## config.mk

```make
export PLATFORM = ihp-sg13g2
export DESIGN_NAME = routex_pktgen
export DESIGN_NICKNAME = d
export VERILOG_FILES = /design/src/rtl/routex_pktgen_pkg.sv /design/src/rtl/routex_hop_count.sv /design/src/rtl/routex_pktgen.sv
export SDC_FILE = /design/constraint.sdc
export NUM_CORES = 2
export LEC_CHECK = 0
export BUFFER_PORTS_ARGS = -buffer_cell sg13g2_buf_4
export CORE_MARGIN = 24
export CORE_UTILIZATION = 50
export CTS_BUF_LIST = sg13g2_buf_4 sg13g2_buf_8
export DETAILED_ROUTE_END_ITERATION = 10
export PLACE_DENSITY = 0.74
export SLEW_MARGIN = 20
export SYNTH_ARGS = -nofsm -noshare
export SYNTH_HDL_FRONTEND = slang
export SYNTH_SLANG_ARGS = --single-unit
```

## constraint.sdc

```tcl
create_clock -name i_clk -period 5.35 [get_ports i_clk]
set_input_delay 0.535 -clock i_clk [delete_from_list [all_inputs] [get_ports i_clk]]
set_output_delay 0.535 -clock i_clk [all_outputs]
set_load 0.005 [all_outputs]
```

## src/rtl/routex_pktgen_pkg.sv

```systemverilog
// Shared types and constants for the router-port packet generator.
// A hop word is valid when its top byte is nonzero.
package routex_pktgen_pkg;

  typedef enum logic [1:0] {
    StIdle,
    StHead,
    StBody
  } state_e;

  typedef struct packed {
    logic [63:0] data;
    logic        head;
    logic        tail;
  } flit_t;

  localparam int unsigned HOP_VALID_MSB = 63;
  localparam int unsigned HOP_VALID_LSB = 56;

  function automatic logic hop_valid(input logic [63:0] word);
    return |word[HOP_VALID_MSB:HOP_VALID_LSB];
  endfunction

endpackage

```

## src/rtl/routex_hop_count.sv

```systemverilog
// Combinational header-length finder: index of the first invalid hop word at or above 1.
// Word 0 always counts, so the result lies in 1..NumHops.
module routex_hop_count
  import routex_pktgen_pkg::*;
#(
  parameter int unsigned NumHops = 8,
  parameter int unsigned CntW    = $clog2(NumHops + 1)
) (
  input  logic [NumHops-1:0][63:0] i_dest,
  output logic [CntW-1:0]          o_hops
);

  localparam int unsigned IdxW = (NumHops > 1) ? $clog2(NumHops) : 1;

  logic w_found;

  always_comb begin
    o_hops  = CntW'(NumHops);
    w_found = 1'b0;
    for (int i = 1; i < int'(NumHops); i++) begin
      if (!w_found && !hop_valid(i_dest[IdxW'(i)])) begin
        o_hops  = CntW'(i);
        w_found = 1'b1;
      end
    end
  end

endmodule

```

## src/rtl/routex_pktgen.sv

```systemverilog
// Per-port packet source: on GO, emits the latched source-route header then LEN payload
// flits as 64-bit flits with HEAD/TAIL marking, honouring per-cycle back-pressure.
module routex_pktgen
  import routex_pktgen_pkg::*;
#(
  parameter int unsigned NumHops = 8,
  parameter int unsigned PortId  = 0
) (
  input  logic                     i_clk,
  input  logic                     i_rst_n,
  input  logic [NumHops-1:0][63:0] i_dest,
  input  logic [63:0]              i_len,
  input  logic                     i_go,
  input  logic                     i_bp,
  output logic                     o_out_valid,
  output logic [63:0]              o_out_data,
  output logic                     o_out_head,
  output logic                     o_out_tail,
  output logic                     o_busy,
  output logic [31:0]              o_pkt_cnt,
  output logic [15:0]              o_go_drop
);

  localparam int unsigned CntW     = $clog2(NumHops + 1);
  localparam int unsigned IdxW     = (NumHops > 1) ? $clog2(NumHops) : 1;
  localparam logic [7:0]  PortByte = 8'(PortId);

  state_e                   r_state;
  logic [NumHops-1:0][63:0] r_dest;
  logic [63:0]              r_len;
  logic [63:0]              r_k;
  logic [IdxW-1:0]          r_idx;
  logic [IdxW-1:0]          r_last_idx;
  logic [7:0]               r_pkt_id;
  flit_t                    r_flit;
  logic                     r_active;
  logic [31:0]              r_pkt_cnt;
  logic [15:0]              r_go_drop;

  logic [CntW-1:0] w_hops;
  logic [IdxW-1:0] w_go_last;
  logic [IdxW-1:0] w_idx_nxt;
  logic [63:0]     w_k_nxt;
  logic            w_accept;

  routex_hop_count #(
    .NumHops (NumHops),
    .CntW    (CntW)
  ) u_hop_count (
    .i_dest (i_dest),
    .o_hops (w_hops)
  );

  function automatic logic [63:0] payload(input logic [7:0] id, input logic [63:0] k);
    return {PortByte, id, k[47:0]};
  endfunction

  assign w_go_last = IdxW'(w_hops - CntW'(1));
  assign w_idx_nxt = r_idx + IdxW'(1);
  assign w_k_nxt   = r_k + 64'd1;
  assign w_accept  = r_active & ~i_bp;

  always_ff @(posedge i_clk or negedge i_rst_n) begin
    if (!i_rst_n) begin
      r_state    <= StIdle;
      r_dest     <= '0;
      r_len      <= '0;
      r_k        <= '0;
      r_idx      <= '0;
      r_last_idx <= '0;
      r_pkt_id   <= '0;
      r_flit     <= '0;
      r_active   <= 1'b0;
      r_pkt_cnt  <= '0;
      r_go_drop  <= '0;
    end else begin
      // Any GO seen outside IDLE is dropped, including on the tail-accept edge.
      if (i_go && (r_state != StIdle) && (r_go_drop != 16'hFFFF)) begin
        r_go_drop <= r_go_drop + 16'd1;
      end

      if (w_accept && r_flit.tail) begin
        r_state   <= StIdle;
        r_active  <= 1'b0;
        r_flit    <= '{data: r_flit.data, head: 1'b0, tail: 1'b0};
        r_pkt_cnt <= r_pkt_cnt + 32'd1;
      end else begin
        unique case (r_state)
          StIdle: begin
            if (i_go) begin
              r_dest     <= i_dest;
              r_len      <= i_len;
              r_last_idx <= w_go_last;
              r_idx      <= '0;
              r_k        <= '0;
              r_pkt_id   <= r_pkt_cnt[7:0];
              r_active   <= 1'b1;
              r_flit     <= '{data: i_dest[0], head: 1'b1,
                              tail: (w_go_last == '0) && (i_len == '0)};
              r_state    <= StHead;
            end
          end
          StHead: begin
            if (w_accept) begin
              if (r_idx == r_last_idx) begin
                r_state <= StBody;
                r_flit  <= '{data: payload(r_pkt_id, 64'd0), head: 1'b0,
                             tail: (r_len == 64'd1)};
              end else begin
                r_idx  <= w_idx_nxt;
                r_flit <= '{data: r_dest[w_idx_nxt], head: 1'b0,
                            tail: (w_idx_nxt == r_last_idx) && (r_len == '0)};
              end
            end
          end
          StBody: begin
            if (w_accept) begin
              r_k    <= w_k_nxt;
              r_flit <= '{data: payload(r_pkt_id, w_k_nxt), head: 1'b0,
                          tail: (w_k_nxt == r_len - 64'd1)};
            end
          end
          default: r_state <= StIdle;
        endcase
      end
    end
  end

  assign o_out_valid = r_active;
  assign o_busy      = r_active;
  assign o_out_data  = r_flit.data;
  assign o_out_head  = r_flit.head;
  assign o_out_tail  = r_flit.tail;
  assign o_pkt_cnt   = r_pkt_cnt;
  assign o_go_drop   = r_go_drop;

endmodule

```

### Word level (Yosys, flattened, before mapping)

Cells that the tools add are included.

* word-level logic and storage cells: 105
* input port bits: 580
* bits in registers: 771
* output and inout port bits: 116

* equality and inequality tests: 16
* bitwise operators: 3
* mux-type cells: 28
* order comparisons: 1
* reductions and logical operators: 31
* add/subtract/negate cells: 6

Operator list (number)
* $mux W66: 4
* $pmux W66 S3: 1
* $bmux W64 S3: 1
* $mux W64: 3
* $logic_not A64 Y1: 2
* $pmux W64 S2: 1
* $add A64 B1 Y64 const B: 1
* $eq A64 B1 Y1 const B: 1
* $eq A64 B64 Y1: 1
* $sub A64 B1 Y64 const B: 1
* $add A32 B1 Y32 const B: 1
* $reduce_or A8 Y1: 3
* $add A16 B1 Y16 const B: 1
* $ne A16 B16 Y1 const B: 1
* $mux W3: 5
* $ne A3 B3 Y1 const B: 4
* $reduce_and A4 Y1: 3
* $mux W2: 5
* $ne A2 B2 Y1 const B: 5
* $reduce_and A5 Y1: 2
* $reduce_bool A2 Y1: 5
* $logic_and A1 B1 Y1: 7
* $eq A3 B3 Y1: 2
* $mux W1: 6
* 16 further kinds: 19

### Logic depth before layout (Yosys ltp)

* depth after elaboration: 13
* mapped depth: 15
* gate-level depth less buffers: 10

### Hierarchy

From an unflattened synthesis, not the netlist that was laid out.

* cells, all modules: 3167
* area, all modules: 70353.7 µm²

Modules (own cells, without submodules)
* routex_pktgen: instances 1, area each 70146.9 µm², sequential area each 37770.4 µm², cells each 3152
* routex_hop_count: instances 1, area each 206.8 µm², sequential area each 0.0 µm², cells each 15

### Worst setup path after synthesis

Ideal clock, no wire load.

* kind: input -> register
* start point: in i_bp
* end point: reg r_pkt_cnt[31], in the netlist o_pkt_cnt[31]
* arrival: 2.281 ns
* required time: 5.228 ns
* library setup time: 0.122 ns
* setup slack: 2.946 ns
* path buffers: 3
* stages: 13
* path through: nand3b_1 -> buf_4 -> nor4_2 -> nand4_1 -> nor4_2 -> nand4_1 -> nor2_2 -> and2_1 -> buf_8 -> and4_1 -> buf_8 -> nand4_1 -> xnor2_1

* longest elaborated chain between the ends: 3

Ends and longest elaborated chain
* start: declaration: line routex_pktgen.sv:14 `input logic i_bp,`
* $not A1 Y1: line routex_pktgen.sv:61 `assign w_accept = r_active & ~i_bp;`
* $and A1 B1 Y1: line routex_pktgen.sv:61
* $logic_and A1 B1 Y1: line routex_pktgen.sv:82 `if (w_accept && r_flit.tail) begin`
* end signal: assignment: line routex_pktgen.sv:86 `r_pkt_cnt <= r_pkt_cnt + 32'd1;`
* end: declaration: line routex_pktgen.sv:37 `logic [31:0] r_pkt_cnt;`

No other way between the ends.
A chain may end at the register's enable or synchronous reset.

### Worst setup path after layout

* start point: reg r_k[8]
* end point: reg r_flit, in the netlist o_out_tail

* longest elaborated chain between the ends: 5

Ends and longest elaborated chain
* start: declaration: line routex_pktgen.sv:31 `logic [63:0] r_k;`
* start signal: assignment: line routex_pktgen.sv:118 `r_k <= w_k_nxt;`
* $add A64 B1 Y64: line routex_pktgen.sv:60 `assign w_k_nxt = r_k + 64'd1;`
* $eq A64 B64 Y1: line routex_pktgen.sv:120 `tail: (w_k_nxt == r_len - 64'd1)};`
* $mux W66: line routex_pktgen.sv:117 `if (w_accept) begin`
* $pmux W66 S3: line routex_pktgen.sv:88 `unique case (r_state)`
* $mux W2: line routex_pktgen.sv:82
* end signal: assignment: line routex_pktgen.sv:85 `r_flit <= '{data: r_flit.data, head: 1'b0, tail: 1'b0};`
* end signal: assignment: line routex_pktgen.sv:98 `r_flit <= '{data: i_dest[0], head: 1'b1,`
* end signal: assignment: line routex_pktgen.sv:119 `r_flit <= '{data: payload(r_pkt_id, w_k_nxt), head: 1'b0,`
* end: declaration: line routex_pktgen.sv:35 `flit_t r_flit;`

No other way between the ends. The select of a mux whose other input is x is not followed.

==> summary.md <==
| Metric | Value |
|---|---|
| Hold_buf cts | 0 |
| Fraction of layout cells with a size suffix above 1 | 0.209 |
| PwrDens | 273 nW/um2 |
| Initial antenna violation count | 0 |
| Simple-gate share of the synthesized area | 0.0864 |
| Diode count | 0 |
| Num tapcells | 0 |
| Setup Buffers After CTS | 0 |
| First-pass GRT wire length | 254 mm |
| Failing checks | max-fanout violations |
| Largest family of logic cells by synthesized area | multiplexers |
| Max_slew headroom | 0.609 |
| Vias in the first global route | 29,600 |
| Final Max Tran Viols | 0 |
| CTS Buf Count | 114 |
| Hold path endpoint | o_pkt_cnt[31]$_DFFE_PN0P_ |
| Clk Latency, worst-skew pair | 400 ps |
| Pleak | 4120 nW |
| Fillers | 6,668 |
| Final total power | 22.8 mW |
| Worst Hold Depth | 1 |
| Avg WL per Cell | 45.0 um |
| Final instance area | 83,600 um2 |
| Deepest level of the CTS H-tree | 4 |
| R2R Path Start | r_k[8]$_DFFE_PN0P_ |
| Placed Area | 80,500 um2 |
| Die area | 179,000 um2 |
| Pre-Repair DR Iteration Count | 5 |
| Antenna Nets Post-Route | 0 |
| FP Rows | 98 |
| Critical path required time | 5640 ps |
| Max-cap viol count | 0 |
| Final setup fails | 0 |
| Worst R2R Setup Slack | 2230 ps |
| Syn. warnings | 1 |
| Synth Register Bits | 771 |
| Post-synth top flop | dfrbpq_1 |
| Syn_nets | 3,760 |
| Clk buf depth | 3 |
| Top post-synthesis cells by area | dfrbpq_1, mux2_1, mux4_1, buf_1, xnor2_1 |
| Hold WC Path Type | reg -> reg |
| Final hold vios | 0 |
| Peak VDD IR | 6.25 mV |
| Vias per cell | 6.93 |
| Max-fanout violation count | 1 |
| CP Capture Type | register |
| Setup CP Type | reg -> reg |
| Largest net degree at the start of global routing | 17 |
| Via count | 27,900 |
| Fmax | 320 MHz |
| Height of the die | 423 um |
| Worst EP arrival | 3410 ps |
| Gr usage total | 0.128 |
| Die width | 423 um |
| Setup crit start kind | register |
| Distinct cells, synth | 32 |
| HP Start | o_pkt_cnt[31]$_DFFE_PN0P_ |
| Synth Area per Inst | 22.1 um2 |
| Synth top cells by count | dfrbpq_1, mux2_1, buf_1 |
| Root buffer cell | buf_8 |
| Compound-Gate Fraction of Synth Area | 0.0511 |
| Final Critical Period | 3120 ps |
| CTS tree | done |
| Layout Nets | 4,595 |
| Yosys top cell by area | dfrbpq_1 |
| Starting density of the core | 0.507 |
| Sequential fraction of the synthesis area | 0.536 |
| GRT overflow | 0 |
| DP HPWL | 152 mm |
| TNS Setup | 0 ps |
| Clock-pin slew on the worst setup and hold paths | 40 ps |
| Reg2Reg Depth | 10 |
| DRC errors left | 0 |
| IO Count | 696 |
| Critical path peak fanout | 8 |
| Period utilization | 0.584 |
| Worst-margin pin slew | 979 ps |
| Top-area cell type share of the netlist area | 0.536 |
| Multiplexer area fraction after synthesis | 0.242 |
| Xor and xnor area share after synthesis | 0.0418 |
| Post_cts resized | 0 |
| Placer congestion estimate | 0.611 |
| Status | complete, but fails checks |
| Count leader, synth | dfrbpq_1 |
| Sink Count | 771 |
| Core area | 139,000 um2 |
| Post-Synthesis Cell Area | 70,400 um2 |
| Final WL | 181 mm |
| RR Endpoint | o_out_tail$_DFFE_PN0P_ |
| Post-Synthesis Cells | 3,180 |
| Synthesis-to-finish area growth | 18.7% |
| Number of port buffers | 695 |
| Unrepaired setup endpoints after global routing | no |
| Fin Clk Skew | 17.3 ps |
| Initial drt markers | 1,764 |
-- how the worst max path moves through the flow --
stage / from / endpoint / slack (ps) / depth (start not counted)
floorplan: i_bp / o_pkt_cnt[31]$_DFFE_PN0P_ / 2950 / 13
CTS: r_k[8]$_DFFE_PN0P_ / o_out_tail$_DFFE_PN0P_ / 2360 / 10
global route: r_k[8]$_DFFE_PN0P_ / o_out_tail$_DFFE_PN0P_ / 2000 / 10
global placement: r_k[8]$_DFFE_PN0P_ / o_out_tail$_DFFE_PN0P_ / 2420 / 10
finish: r_k[8]$_DFFE_PN0P_ / o_out_tail$_DFFE_PN0P_ / 2230 / 10
detailed placement: r_k[8]$_DFFE_PN0P_ / o_out_tail$_DFFE_PN0P_ / 2340 / 10
-- routing by layer --
metal   share of wire  routed length, um  global-route usage  vias up
Metal1              -                  -                   -    13900
Metal2           0.47              85700               0.282    13300
Metal3           0.50              89900               0.230      706
Metal4          0.030               5410             0.00194       18
Metal5         0.0014                248            0.000455        -
-- cell type report --
cell class                      instances  area [um2]  area share
Clock inverter                          1        7.26   0.0000869
Clock buffer                          130        3070      0.0367
Sequential cell                       771       37800       0.452
Timing Repair Buffer                 1063       12800       0.153
Multi-Input combinational cell       2019       29700       0.355
Inverter                               46         250     0.00300
-- logic make-up after synthesis --
family	after synthesis
AOI/OAI and AO/OA	354
DFF	771
buffers and inverters	390
muxes	801
and+or+nand+nor	661
xor gates and xnor gates	203
-- through the flow --
stage / cells / setup slack (ps) / hold slack (ps) / utilization
3_3_place_gp: 3899 / 2420 / 273 / 0.580
3_5_place_dp: 3899 / 2340 / 276 / 0.580
2_1_floorplan: 3180 / 2950 / 268 / -
5_1_grt: 4030 / 2000 / 232 / 0.602
4_1_cts: 4030 / 2360 / 246 / 0.602
6_report: 4030 / 2230 / 280 / 0.602
-- critical path, stage by stage, from the launching register on --
cell	delay, ps
dfrbpq_1	280
nand4_1	510
nor4_1	300
nand4_1	550
nor4_2	360
xor2_1	200
a221oi_1	100
nor4_1	200
nand4_1	140
nor4_1	230
a21o_1	160
-- report_power, final --
| part | total (mW) | switching (mW) | internal [mW] |
|---|---|---|---|
| logic | 7.18 | 3.07 | 4.11 |
| clock network | 3.24 | 1.46 | 1.78 |
| registers | 12.4 | 1.18 | 11.2 |
-- cells in the final DEF (no fill, tap or decap), drive strengths merged, types with 26 or more instances in the layout --
| cell type | n |
|---|---|
| nor2 | 122 |
| mux4 | 127 |
| a21o | 35 |
| nor3 | 64 |
| xnor2 | 139 |
| nand3 | 52 |
| a221oi | 26 |
| mux2 | 674 |
| buf | 1193 |
| a22oi | 68 |
| nor4 | 66 |
| nand4 | 52 |
| dfrbpq | 771 |
| o21ai | 142 |
| nand2b | 38 |
| nand2 | 147 |
| and2 | 32 |
| inv | 47 |
| a21oi | 83 |
| xor2 | 64 |
-- flip-flops by register name (all words and copies together) (netlist names) --
register	count
o_go_drop	16
o_out_tail	1
r_len	64
r_pkt_id	8
r_dest	512
r_last_idx	3
r_k	64
o_out_head	1
r_state	2
o_pkt_cnt	32
r_idx	3
o_out_data	64
o_busy	1
Power figures use the tool's default switching activity.
